## src/rtl/sevenseg_scan_ctrl.sv

```systemverilog
// ============================================================================
// sevenseg_scan_ctrl : multiplexed seven-segment scan controller with
// double-buffered display contents. Optional macro: SEVENSEG_RAW_MODE_EN.
// Revision: 1.0
// ============================================================================
`default_nettype none

module sevenseg_scan_ctrl #(
  parameter int NUM_DIGITS = 8,
  parameter int SCAN_DIV   = 12500,
  parameter int BLANK_CYC  = 64,
  parameter int BRIGHT_W   = 4
) (
  input  logic                    clk,
  input  logic                    rstn,
  input  logic [4*NUM_DIGITS-1:0] i_value,
  input  logic [NUM_DIGITS-1:0]   i_digit_en,
  input  logic [NUM_DIGITS-1:0]   i_dp,
  input  logic [BRIGHT_W-1:0]     i_bright,
`ifdef SEVENSEG_RAW_MODE_EN
  input  logic                    i_raw_mode,
  input  logic [7*NUM_DIGITS-1:0] i_raw_seg,
`endif
  input  logic                    i_load,
  output logic                    o_pending,
  output logic                    o_frame_done,
  output logic [NUM_DIGITS-1:0]   o_an,
  output logic [6:0]              o_seg,
  output logic                    o_dp
);

  localparam int C_IDX_W   = (NUM_DIGITS > 1) ? $clog2(NUM_DIGITS) : 1;
  localparam int C_PRESC_W = $clog2(SCAN_DIV);

  localparam logic [C_PRESC_W-1:0] C_PRESC_LAST = C_PRESC_W'(SCAN_DIV - 1);
  localparam logic [C_PRESC_W-1:0] C_BLANK_END  = C_PRESC_W'(BLANK_CYC);
  localparam logic [C_IDX_W-1:0]   C_IDX_LAST   = C_IDX_W'(NUM_DIGITS - 1);

  typedef struct packed {
    logic [4*NUM_DIGITS-1:0] value;
    logic [NUM_DIGITS-1:0]   en;
    logic [NUM_DIGITS-1:0]   dp;
    logic [BRIGHT_W-1:0]     bright;
`ifdef SEVENSEG_RAW_MODE_EN
    logic                    raw_mode;
    logic [7*NUM_DIGITS-1:0] raw_seg;
`endif
  } disp_t;

  // Active-high {A..G} glyphs for hex digits
  function automatic logic [6:0] hex_to_seg(input logic [3:0] nib);
    logic [6:0] seg;
    case (nib)
      4'h0:    seg = 7'b1111110;
      4'h1:    seg = 7'b0110000;
      4'h2:    seg = 7'b1101101;
      4'h3:    seg = 7'b1111001;
      4'h4:    seg = 7'b0110011;
      4'h5:    seg = 7'b1011011;
      4'h6:    seg = 7'b1011111;
      4'h7:    seg = 7'b1110000;
      4'h8:    seg = 7'b1111111;
      4'h9:    seg = 7'b1111011;
      4'hA:    seg = 7'b1110111;
      4'hB:    seg = 7'b0011111;
      4'hC:    seg = 7'b1001110;
      4'hD:    seg = 7'b0111101;
      4'hE:    seg = 7'b1001111;
      default: seg = 7'b1000111;
    endcase
    return seg;
  endfunction

  logic [C_PRESC_W-1:0]  presc_q, presc_d;
  logic [C_IDX_W-1:0]    idx_q, idx_d;
  logic [BRIGHT_W-1:0]   pwm_q, pwm_d;
  disp_t                 act_q, act_d;
  disp_t                 pend_q, pend_d;
  logic                  pending_q, pending_d;
  logic                  frame_done_q, frame_done_d;
  logic [NUM_DIGITS-1:0] an_q, an_d;
  logic [6:0]            seg_q, seg_d;
  logic                  dp_q, dp_d;

  disp_t      w_in;
  logic       w_slot_end;
  logic       w_frame_end;
  logic [3:0] w_nib;
  logic       w_en_sel;
  logic       w_dp_sel;
  logic       w_pwm_on;
  logic       w_lit;
  logic [6:0] w_glyph;
`ifdef SEVENSEG_RAW_MODE_EN
  logic [6:0] w_raw_sel;
`endif

  always_comb begin
    w_in        = '0;
    w_in.value  = i_value;
    w_in.en     = i_digit_en;
    w_in.dp     = i_dp;
    w_in.bright = i_bright;
`ifdef SEVENSEG_RAW_MODE_EN
    w_in.raw_mode = i_raw_mode;
    w_in.raw_seg  = i_raw_seg;
`endif
  end

  // Scan timing: prescaler, digit index and free-running PWM counter
  always_comb begin
    w_slot_end  = (presc_q == C_PRESC_LAST);
    w_frame_end = w_slot_end && (idx_q == C_IDX_LAST);
    presc_d     = w_slot_end ? '0 : presc_q + C_PRESC_W'(1);
    idx_d       = idx_q;
    if (w_slot_end) begin
      idx_d = w_frame_end ? '0 : idx_q + C_IDX_W'(1);
    end
    pwm_d = pwm_q + BRIGHT_W'(1);
  end

  // A load coinciding with the boundary wins over an older pending buffer
  always_comb begin
    act_d     = act_q;
    pend_d    = pend_q;
    pending_d = pending_q;
    if (w_frame_end) begin
      if (i_load) begin
        act_d = w_in;
      end else if (pending_q) begin
        act_d = pend_q;
      end
      pending_d = 1'b0;
    end else if (i_load) begin
      pend_d    = w_in;
      pending_d = 1'b1;
    end
  end

  always_comb begin
    w_nib    = '0;
    w_en_sel = 1'b0;
    w_dp_sel = 1'b0;
`ifdef SEVENSEG_RAW_MODE_EN
    w_raw_sel = '0;
`endif
    for (int d = 0; d < NUM_DIGITS; d++) begin
      if (idx_q == C_IDX_W'(d)) begin
        w_nib    = act_q.value[4*d +: 4];
        w_en_sel = act_q.en[d];
        w_dp_sel = act_q.dp[d];
`ifdef SEVENSEG_RAW_MODE_EN
        w_raw_sel = act_q.raw_seg[7*d +: 7];
`endif
      end
    end
  end

  always_comb begin
    w_pwm_on = (pwm_q <= act_q.bright);
    w_lit    = (presc_q >= C_BLANK_END) && w_en_sel && w_pwm_on;
`ifdef SEVENSEG_RAW_MODE_EN
    w_glyph  = act_q.raw_mode ? w_raw_sel : hex_to_seg(w_nib);
`else
    w_glyph  = hex_to_seg(w_nib);
`endif

    frame_done_d = w_frame_end;
    an_d         = '1;
    seg_d        = 7'h7F;
    dp_d         = 1'b1;
    for (int d = 0; d < NUM_DIGITS; d++) begin
      an_d[d] = !(w_lit && (idx_q == C_IDX_W'(d)));
    end
    if (w_lit) begin
      seg_d = ~w_glyph;
      dp_d  = ~w_dp_sel;
    end
  end

  always_ff @(posedge clk or negedge rstn) begin
    if (!rstn) begin
      presc_q      <= '0;
      idx_q        <= '0;
      pwm_q        <= '0;
      act_q        <= '0;
      pend_q       <= '0;
      pending_q    <= 1'b0;
      frame_done_q <= 1'b0;
      an_q         <= '1;
      seg_q        <= 7'h7F;
      dp_q         <= 1'b1;
    end else begin
      presc_q      <= presc_d;
      idx_q        <= idx_d;
      pwm_q        <= pwm_d;
      act_q        <= act_d;
      pend_q       <= pend_d;
      pending_q    <= pending_d;
      frame_done_q <= frame_done_d;
      an_q         <= an_d;
      seg_q        <= seg_d;
      dp_q         <= dp_d;
    end
  end

  assign o_pending    = pending_q;
  assign o_frame_done = frame_done_q;
  assign o_an         = an_q;
  assign o_seg        = seg_q;
  assign o_dp         = dp_q;

endmodule

`default_nettype wire

```

## config.mk

```make
export PLATFORM = ihp-sg13g2
export DESIGN_NAME = sevenseg_scan_ctrl
export DESIGN_NICKNAME = d
export VERILOG_FILES = /design/src/rtl/sevenseg_scan_ctrl.sv
export SDC_FILE = /design/constraint.sdc
export NUM_CORES = 1
export LEC_CHECK = 0
export BUFFER_PORTS_ARGS = -buffer_cell sg13g2_buf_2
export CAP_MARGIN = 20
export CORE_MARGIN = 35
export CORE_UTILIZATION = 34
export CTS_CLUSTER_SIZE = 4
export DETAILED_ROUTE_END_ITERATION = 10
export PLACE_DENSITY = 0.55
export SLEW_MARGIN = 20
export SYNTH_ARGS = -nofsm -noshare
export SYNTH_HDL_FRONTEND = slang
export SYNTH_SLANG_ARGS = --single-unit
export TNS_END_PERCENT = 30
```

## constraint.sdc

```tcl
create_clock -name clk -period 1.3 [get_ports clk]
set_clock_uncertainty 0.05 [all_clocks]
set_input_delay 0.26 -clock clk [delete_from_list [all_inputs] [get_ports clk]]
set_output_delay 0.26 -clock clk [all_outputs]
set_load 0.02 [all_outputs]
```

==> results of run 1 <==
-- timing repair --
action	CTS	global route
cloned	0	0
setup buffers	13	2
setup endpoints to repair	110	123
pin swaps	3	5
gates resized for setup	29	28
-- worst max path at each step --
stage / startpoint / endpoint / slack, ns / cells past startpoint
2_1_floorplan: idx_q[2] / o_seg[5] / -0.002 / 9
3_3_place_gp: presc_q[12] / act_q[2] / -0.11 / 8
3_5_place_dp: idx_q[1] / pend_q[23] / -0.12 / 6
4_1_cts: presc_q[6] / act_q[19] / -0.08 / 8
5_1_grt: presc_q[6] / act_q[5] / -0.21 / 8
6_report: presc_q[6] / act_q[29] / -0.09 / 8
-- metal layers --
layer	up-vias	routed length, um	track usage, %
Metal1	2364	-	-
Metal2	2044	12100	10.5
Metal3	37	10900	8.05
Metal4	3	208	0
Metal5	-	22	0
-- placed cells by master (no fill, tap or decap), drive strengths merged, types with 4 or more instances in the layout --
master | synthesis | routed
nor3 | 7 | 7
nor2 | 17 | 17
dfrbpq | 143 | 143
nor2b | 4 | 4
xor2 | 8 | 8
o21ai | 5 | 5
nor4 | 15 | 15
xnor2 | 12 | 12
a221oi | 6 | 6
nand2 | 10 | 10
a21oi | 7 | 7
mux4 | 8 | 8
nand2b | 4 | 4
and2 | 10 | 10
mux2 | 167 | 167
inv | 30 | 45
nand3 | 7 | 7
buf | 35 | 254
-- final cells by class --
cell class                 count  area [um2]
fill                        2017       19600
sequential                   143        7020
multi-input combinational    297        4720
timing repair buffer         205        2410
clock buffer                  49        1500
inverter                      30         167
clock inverter                15        81.6
-- power groups by stage --
stage          Sequential [W]  Clock, W  Combinational [W]
3_3_place_gp          0.00626         0           0.000556
4_1_cts               0.00622   0.00534           0.000613
5_1_grt               0.00624   0.00557           0.000664
3_5_place_dp          0.00626         0           0.000567
6_report              0.00622   0.00528           0.000609
2_1_floorplan         0.00624         0           0.000356
-- state kept, by name, summed over array words and instances (netlist names) --
| signal | cells |
|---|---|
| o_pending | 1 |
| act_q | 52 |
| o_seg | 7 |
| o_frame_done | 1 |
| pwm_q | 4 |
| pend_q | 52 |
| idx_q | 3 |
| o_an | 8 |
| o_dp | 1 |
| presc_q | 14 |
-- stage by stage --
stage | hold slack, ns | power (W) | area [um2] | setup WS [ns] | cells
2_1_floorplan | 0.210 | 0.00659 | 12500 | -0.00246 | 505
5_1_grt | 0.00340 | 0.0125 | 15900 | -0.211 | 739
3_5_place_dp | 0.225 | 0.00683 | 13700 | -0.121 | 660
3_3_place_gp | 0.223 | 0.00682 | 13700 | -0.106 | 660
4_1_cts | 0.0136 | 0.0122 | 15700 | -0.0768 | 737
6_report | 0.0398 | 0.0121 | 15900 | -0.0950 | 739
-- logic make-up after synthesis --
group | share of synthesized area [%]
XOR/XNOR | 2.32
buffers and inverters | 6.71
flip-flops | 56.1
multiplexers | 26.7
AND/OR/NAND/NOR | 6.47
AO/OA/AOI/OAI | 1.66
==> flow_summary.ini, run 1 <==
[clock_network]
insertion_delay_ns = 0.37
cts.sinks = 143
htreeDepth = 5
numCtsBuffers = 49
cts_tree = done
clk_transition_reported_paths_ns = 0.03
root_buffer = buf_8
cts-hold-fix-buffers = 0
clock_path_buffers = 3

[global_routing]
grt_max_degree = 17
grt_usage_pct = 4.58
grt_antenna_before_repair = 0
gr-total-overflow = 0
grt_pass1_vias = 5181
grt_pass1_wl_um = 36000

[logic_synthesis]
ys.flop_type = dfrbpq_1
synthDistinctLibCells = 33
synthTopCellsByCount = mux2_1 (165), dfrbpq_1 (143), inv_1 (30)
netlist.top_cell.by_area = dfrbpq_1
ys_seq_elements = 143
syn_nets = 560
avgSynthCellArea_um2 = 24.7
syn_area_um2 = 12500
seq_area_frac_synth_pct = 56.1
netlist_instances = 505
yosysMostFrequentCell = mux2_1
yosys.area.top_type_share_pct = 56.1
ys_warn_count = 1
yosys-top-cells-area = dfrbpq_1 (56%), mux2_1 (24%), mux4_1 (2.4%), buf_8 (2.3%), buf_16 (1.8%)

[timing]
finalWorstSetupSlack_ns = -0.0950
max_freq_mhz = 717
rsz0062_at_grt = yes
setup_viol = 91
period_share_pct = 107
hold_viol = 0
setup_tns_ns = -5.05
drv_fanout = 1
slew_violations = 0
min_period_ns = 1.39
slew_headroom_pct = 90.4
tightest_slew_ns = 0.241

[detailed_routing]
wl_per_cell_um = 31.6
dr.pass1.iters = 4
drt-initial-drc-count = 196
viasPerCell = 6.02
dr_total_vias = 4448
totalWireLength_um = 23300
ant_nets = 0
drc = 0

[die]
core.rowCount = 49
die_x_um = 262
die-area_um2 = 68500
start_util_pct = 35.2
boundaryPins = 73
tap_cells = 0
die_height_um = 262
core_um2 = 35500

[worst_setup_path]
path_buf_inv = 3
startpoint_type = flop
worstPathArrival_ns = 1.59
crit_path_end_kind = flop
worstPathRequired_ns = 1.50
crit_chain = nand2_2 > nor4_2 > nand3_1 > buf_2 > nor3_2 > buf_8 > buf_8 > mux2_1
path_class = flop to flop
path_common_cell = buf_8
r2r-start = presc_q[6]
path_max_fanout = 8
r2r_end = act_q[29]
r2r_slack_ns = -0.09
crit_slowest_cell = dfrbpq_2
slowest_delay_ns = 0.18
r2r_cells = 8
critical-path-top-delay-family = simple AND/OR/NAND/NOR gates

[finish]
drive_gt1_share_pct = 28.3
area_growth_syn_to_layout_pct = 27.4
finalCoreUtilization_pct = 44.8
layout.nets = 781
diodes = 0

[min_path]
min_delay_path_depth = 2
whs_endpoint = pend_q[13]
hold_class = input pin to flop
min_from = i_digit_en[1]

[outcome]
status = complete, but fails checks
violations = fanout limit, setup timing

[power]
p_switching_w = 0.00190
seqPwrFrac_pct = 51.4
p_int_w = 0.0102
power.switching_fraction_pct = 15.7
combPwrFrac_pct = 5.0
power_density_nw_per_um2 = 761
pwr-share-clk_pct = 43.6
cellLeakagePower_nw = 1360
max-vdd-ir-drop_mv = 12.6

[place]
routabilityCongestion = 0.493
io_buffers = 72
dp_hpwl_um = 18000

[run]
cap_viol_max_count = 0
(Power assumes the default switching activity.)
==> run 2: changes to the inputs <==
--- a/config.mk
+++ b/config.mk
@@ -8,10 +8,10 @@
 export BUFFER_PORTS_ARGS = -buffer_cell sg13g2_buf_2
 export CAP_MARGIN = 20
 export CORE_MARGIN = 35
-export CORE_UTILIZATION = 34
+export CORE_UTILIZATION = 46
 export CTS_CLUSTER_SIZE = 4
 export DETAILED_ROUTE_END_ITERATION = 10
-export PLACE_DENSITY = 0.55
+export PLACE_DENSITY = 0.68
 export SLEW_MARGIN = 20
 export SYNTH_ARGS = -nofsm -noshare
 export SYNTH_HDL_FRONTEND = slang
==> constraint.sdc (replaced) <==
create_clock -name clk -period 1.4 [get_ports clk]
set_clock_uncertainty 0.05 [all_clocks]
set_input_delay 0.28 -clock clk [delete_from_list [all_inputs] [get_ports clk]]
set_output_delay 0.28 -clock clk [all_outputs]
set_load 0.02 [all_outputs]
==> run 2 against run 1 <==
The run still ends with fanout limit, setup timing unresolved. Critical path depth is the same. Sequential power shrank 7.1%. Sequential share of layout area grew 1.2 points. Combinational power shrank 11%. Sequential cell count is the same. Die area shrank 19%. Register-to-register slack gained 0.07 ns. Via count grew 0.76%. First-iteration DRC count grew 2.0%. Non-clock buffer count shrank 26. Largest cell class unchanged. Highest routed layer is now Metal4.
==> flow_summary.ini, run 2 (same netlist as run 1, synthesis figures left out) <==
[outcome]
status = complete, but fails checks
violations = fanout limit, setup timing

[die]
die-area_um2 = 55100
die_height_um = 235
die_x_um = 235
core.rowCount = 42
boundaryPins = 73
tap_cells = 0
start_util_pct = 47.8
core_um2 = 26100

[detailed_routing]
totalWireLength_um = 22800
dr_total_vias = 4482
drc = 0
metal2_length_um = 12000
drt-initial-drc-count = 200
viasPerCell = 6.29
routed-wl-metal3_um = 10500
wl_metal4_um = 293
dr.pass1.iters = 4
wl_per_cell_um = 31.9
ant_nets = 0

[finish]
layout.nets = 755
drive_gt1_share_pct = 27.6
reg_top3 = act_q x52, pend_q x52, presc_q x14
finalInstanceArea_um2 = 15500
diodes = 0
filler_cell_count = 1263
layout_common_cells = mux2_1 (162), dfrbpq_1 (137), buf_2 (96)
final_common_cell = mux2_1
finalCoreUtilization_pct = 59.3
area_growth_syn_to_layout_pct = 24.1

[power]
cellLeakagePower_nw = 802
power_w = 0.0112
max-vdd-ir-drop_mv = 7.98
power_density_nw_per_um2 = 723
power.switching_fraction_pct = 15.6
p_switching_w = 0.00175
p_int_w = 0.00945
combPwrFrac_pct = 4.8
seqPwrFrac_pct = 51.6
pwr-share-clk_pct = 43.6

[timing]
max_freq_mhz = 700
slew_violations = 0
finalWorstSetupSlack_ns = -0.0282
setup_viol = 47
rsz0062_at_grt = yes
period_share_pct = 102
slew_headroom_pct = 89.6
min_period_ns = 1.43
hold_viol = 0
drv_fanout = 1
hold_ws_ns = 0.0614
tightest_slew_ns = 0.260

[worst_setup_path]
worstPathArrival_ns = 1.63
crit_chain = nand2_2 > nor4_2 > nand3_1 > buf_1 > nor3_2 > buf_8 > buf_8 > mux2_1
crit_slowest_cell = dfrbpq_2
r2r_slack_ns = -0.03
path_class = flop to flop
slowest_delay_ns = 0.19
worstPathRequired_ns = 1.60
path_common_cell = buf_8
crit_path_end_kind = flop
startpoint_type = flop
path_max_fanout = 8

[global_routing]
grt_usage_pct = 5.47
grt_antenna_before_repair = 0
grt_pass1_wl_um = 34500
gr-total-overflow = 0
grt_pass1_vias = 5016
grt_max_degree = 17

[place]
dp_hpwl_um = 16900
preCtsSetupSlack_ns = -0.0598
routabilityCongestion = 0.506
io_buffers = 72
post_dp_cell_area_um2 = 13400

[clock_network]
cts_tree = done
clock_path_buffers = 3
cts-hold-fix-buffers = 0
cts.sinks = 143
root_buffer = buf_8
insertion_delay_ns = 0.37
htreeDepth = 5
clk_transition_reported_paths_ns = 0.03
numCtsBuffers = 49

[run]
cap_viol_max_count = 0

[min_path]
hold_class = input pin to flop
[run 2: changes by cell type in the layout (fill, tap and decap cells not counted), sizes merged]
cell / change
buf: -26
[run 2: through the flow]
step | setup TNS, ns | cells
floorplan | 0 | 505
CTS | -0.165 | 702
finish | -0.551 | 713
global route | -8.78 | 713
global placement | -0.179 | 631
detailed placement | -1.03 | 631
[run 2: what timing repair did]
action / 4_1_cts / 5_1_grt
setup buffers: 7 / 11
pin swaps: 6 / 6
endpoints found under the setup margin: 75 / 105
gates cloned: 0 / 0
resized for setup: 14 / 40
[run 2: cell type report]
cell class,instances,area (um2),share of cell area (%)
Clock buffer,49,1500,9.71
Timing Repair Buffer,179,2020,13.1
Clock inverter,15,81.6,0.527
Inverter,30,167,1.08
Multi-Input combinational cell,297,4700,30.3
Sequential cell,143,7020,45.3
[run 2: worst paths after layout]
path | startpoint | endpoint | cells past startpoint
min | i_value[12] | pend_q[32] | 2
max | presc_q[0] | act_q[24] | 8
max reg2reg | presc_q[0] | act_q[24] | 8
min in group asynchronous | rstn | act_q[33] | 1
min reg2reg | pwm_q[3] | pwm_q[3] | 1
max in group asynchronous | rstn | pend_q[49] | 3
[run 2: worst max-delay path: cells and delay by family (launching register included)]
family	cells	cell delay [ns]
buffers and inverters	3	0.36
multiplexers	1	0.16
flip-flops	1	0.19
AND/OR/NAND/NOR	4	0.56
[run 2: power by group through the flow]
| stage | clock network, W | logic, W | registers, W |
|---|---|---|---|
| after floorplan | 0 | 0.000330 | 0.00579 |
| after CTS | 0.00492 | 0.000521 | 0.00578 |
| final | 0.00488 | 0.000543 | 0.00578 |
| after detailed placement | 0 | 0.000506 | 0.00582 |
| after global placement | 0 | 0.000494 | 0.00581 |
| after global routing | 0.00515 | 0.000586 | 0.00579 |
[run 2: layer usage]
layer,global-route usage (%),vias up,part of all wire (%)
Metal5,0,-,0
Metal4,0.0234,0,1.3
Metal3,9.32,64,46
Metal2,12.9,2101,53
Metal1,-,2317,-
==> run 3: changes to the inputs <==
--- a/config.mk
+++ b/config.mk
@@ -7,6 +7,7 @@
 export LEC_CHECK = 0
 export BUFFER_PORTS_ARGS = -buffer_cell sg13g2_buf_2
 export CAP_MARGIN = 20
+export CORE_ASPECT_RATIO = 0.75
 export CORE_MARGIN = 35
 export CORE_UTILIZATION = 46
 export CTS_CLUSTER_SIZE = 4
==> run 3 against run 2 <==
The run ends with fanout limit unresolved. Cell count is 2.1% higher. Hold slack got worse by 0.0024 ns. Non-clock buffer count rose by 15. Total power is 0.10% higher. Maximum frequency increased by 2.4%. Utilization shrank 0.37 points. Clock power hardly changed. Largest power group unchanged.
==> flow_summary.ini, run 3 (same netlist as run 1, synthesis figures left out) <==
[outcome]
status = complete, but fails checks
violations = fanout limit

[clock_network]
root_buffer = buf_8
htreeDepth = 5
clk_transition_reported_paths_ns = 0.03
clock_path_buffers = 3
numCtsBuffers = 49
cts_tree = done
cts-hold-fix-buffers = 0
insertion_delay_ns = 0.37
cts.sinks = 143

[power]
seqPwrFrac_pct = 51.5
pwr-share-clk_pct = 43.7
max-vdd-ir-drop_mv = 13.2
combPwrFrac_pct = 4.8
power.switching_fraction_pct = 15.8
cellLeakagePower_nw = 828
power_w = 0.0112
p_switching_w = 0.00177
p_int_w = 0.00945
power_density_nw_per_um2 = 716

[worst_setup_path]
startpoint_type = flop
worstPathRequired_ns = 1.56
crit_path_end_kind = flop
worstPathArrival_ns = 1.56
path_max_fanout = 6
r2r_slack_ns = 0.005
path_class = flop to flop

[die]
start_util_pct = 47.0
core_um2 = 26600
die_x_um = 260
boundaryPins = 73
die_height_um = 213
die-area_um2 = 55400
tap_cells = 0
core.rowCount = 37

[detailed_routing]
totalWireLength_um = 23100
drt-initial-drc-count = 192
viasPerCell = 6.19
dr.pass1.iters = 4
wl_per_cell_um = 31.8
dr_total_vias = 4507
ant_nets = 0
drc = 0

[timing]
hold_ws_ns = 0.0590
period_share_pct = 99.6
tightest_slew_ns = 0.236
slew_violations = 0
setup_viol = 0
max_freq_mhz = 717
hold_viol = 0
min_period_ns = 1.39
drv_fanout = 1
rsz0062_at_grt = yes
slew_headroom_pct = 90.6

[place]
io_buffers = 72
dp.cells = 642
post_dp_cell_area_um2 = 13500
routabilityCongestion = 0.502
dp_hpwl_um = 17100

[finish]
filler_cell_count = 1252
reg_top3 = act_q x52, pend_q x52, presc_q x14
drive_gt1_share_pct = 27.7
stdcell_count = 728
final_common_cell = mux2_1
layout_common_cells = mux2_1 (162), dfrbpq_1 (137), buf_2 (91)
finalCoreUtilization_pct = 58.9
finalInstanceArea_um2 = 15700
area_growth_syn_to_layout_pct = 25.4
layout.nets = 770
diodes = 0

[global_routing]
grt_max_degree = 17
grt_pass1_vias = 4946
grt_antenna_before_repair = 0
grt_usage_pct = 5.45
gr-total-overflow = 0
grt_pass1_wl_um = 34500

[min_path]
hold_class = input pin to flop

[run]
cap_viol_max_count = 0
-- run 3: changes by cell type in the layout (fill, tap and decap cells not counted), sizes merged --
| cell | previous run | this run |
|---|---|---|
| buf | 228 | 243 |
-- run 3: worst max-delay path, stage by stage, from the launching register on --
cell	delay, ns
dfrbpq_2	0.20
buf_4	0.13
mux4_1	0.25
mux2_2	0.17
or2_1	0.16
xor2_1	0.11
a221oi_1	0.17
-- run 3: per-stage QoR --
stage / setup slack (ns) / setup TNS [ns]
after floorplan: 0.0743 / 0
after global placement: -0.0235 / -0.0235
after detailed placement: -0.0469 / -0.699
after CTS: -0.0189 / -0.0393
after global routing: -0.0996 / -2.65
final: 0.00527 / 0
-- run 3: layout make-up --
cell class,count,area [um2],area share (%)
Clock buffer,49,1500,9.60
Timing Repair Buffer,194,2140,13.6
Clock inverter,15,81.6,0.521
Sequential cell,143,7020,44.8
Inverter,30,171,1.09
Multi-Input combinational cell,297,4760,30.4
-- run 3: final timing paths --
check,startpoint,end,depth (start not counted)
worst max-delay path,idx_q[1],o_seg[5],6
worst max register to register,idx_q[1],o_seg[5],6
worst min register to register,pwm_q[3],pwm_q[3],1
min in group asynchronous,rstn,act_q[45],2
worst min-delay path,i_value[17],pend_q[37],2
max in group asynchronous,rstn,pend_q[18],3
-- run 3: repair_timing --
item / in CTS / in global routing
endpoints found under the setup margin: 54 / 112
gates cloned: 0 / 0
endpoints found under the hold margin: 0 / 0
resized for setup: 12 / 40
pin swaps: 8 / 10
setup buffers: 10 / 12
-- run 3: power by group through the flow --
| stage | logic [W] | clock network, W | registers (W) |
|---|---|---|---|
| detailed placement | 0.000509 | 0 | 0.00582 |
| global placement | 0.000492 | 0 | 0.00581 |
| global route | 0.000580 | 0.00514 | 0.00579 |
| CTS | 0.000518 | 0.00494 | 0.00578 |
| finish | 0.000538 | 0.00490 | 0.00578 |
| floorplan | 0.000330 | 0 | 0.00579 |
-- run 3: metal layers --
layer | global-route usage [%] | up-vias | wire, um
Metal5 | 0 | - | 0
Metal4 | 0.0619 | 0 | 298
Metal3 | 9.34 | 71 | 10600
Metal2 | 12.8 | 2093 | 12200
Metal1 | - | 2343 | -
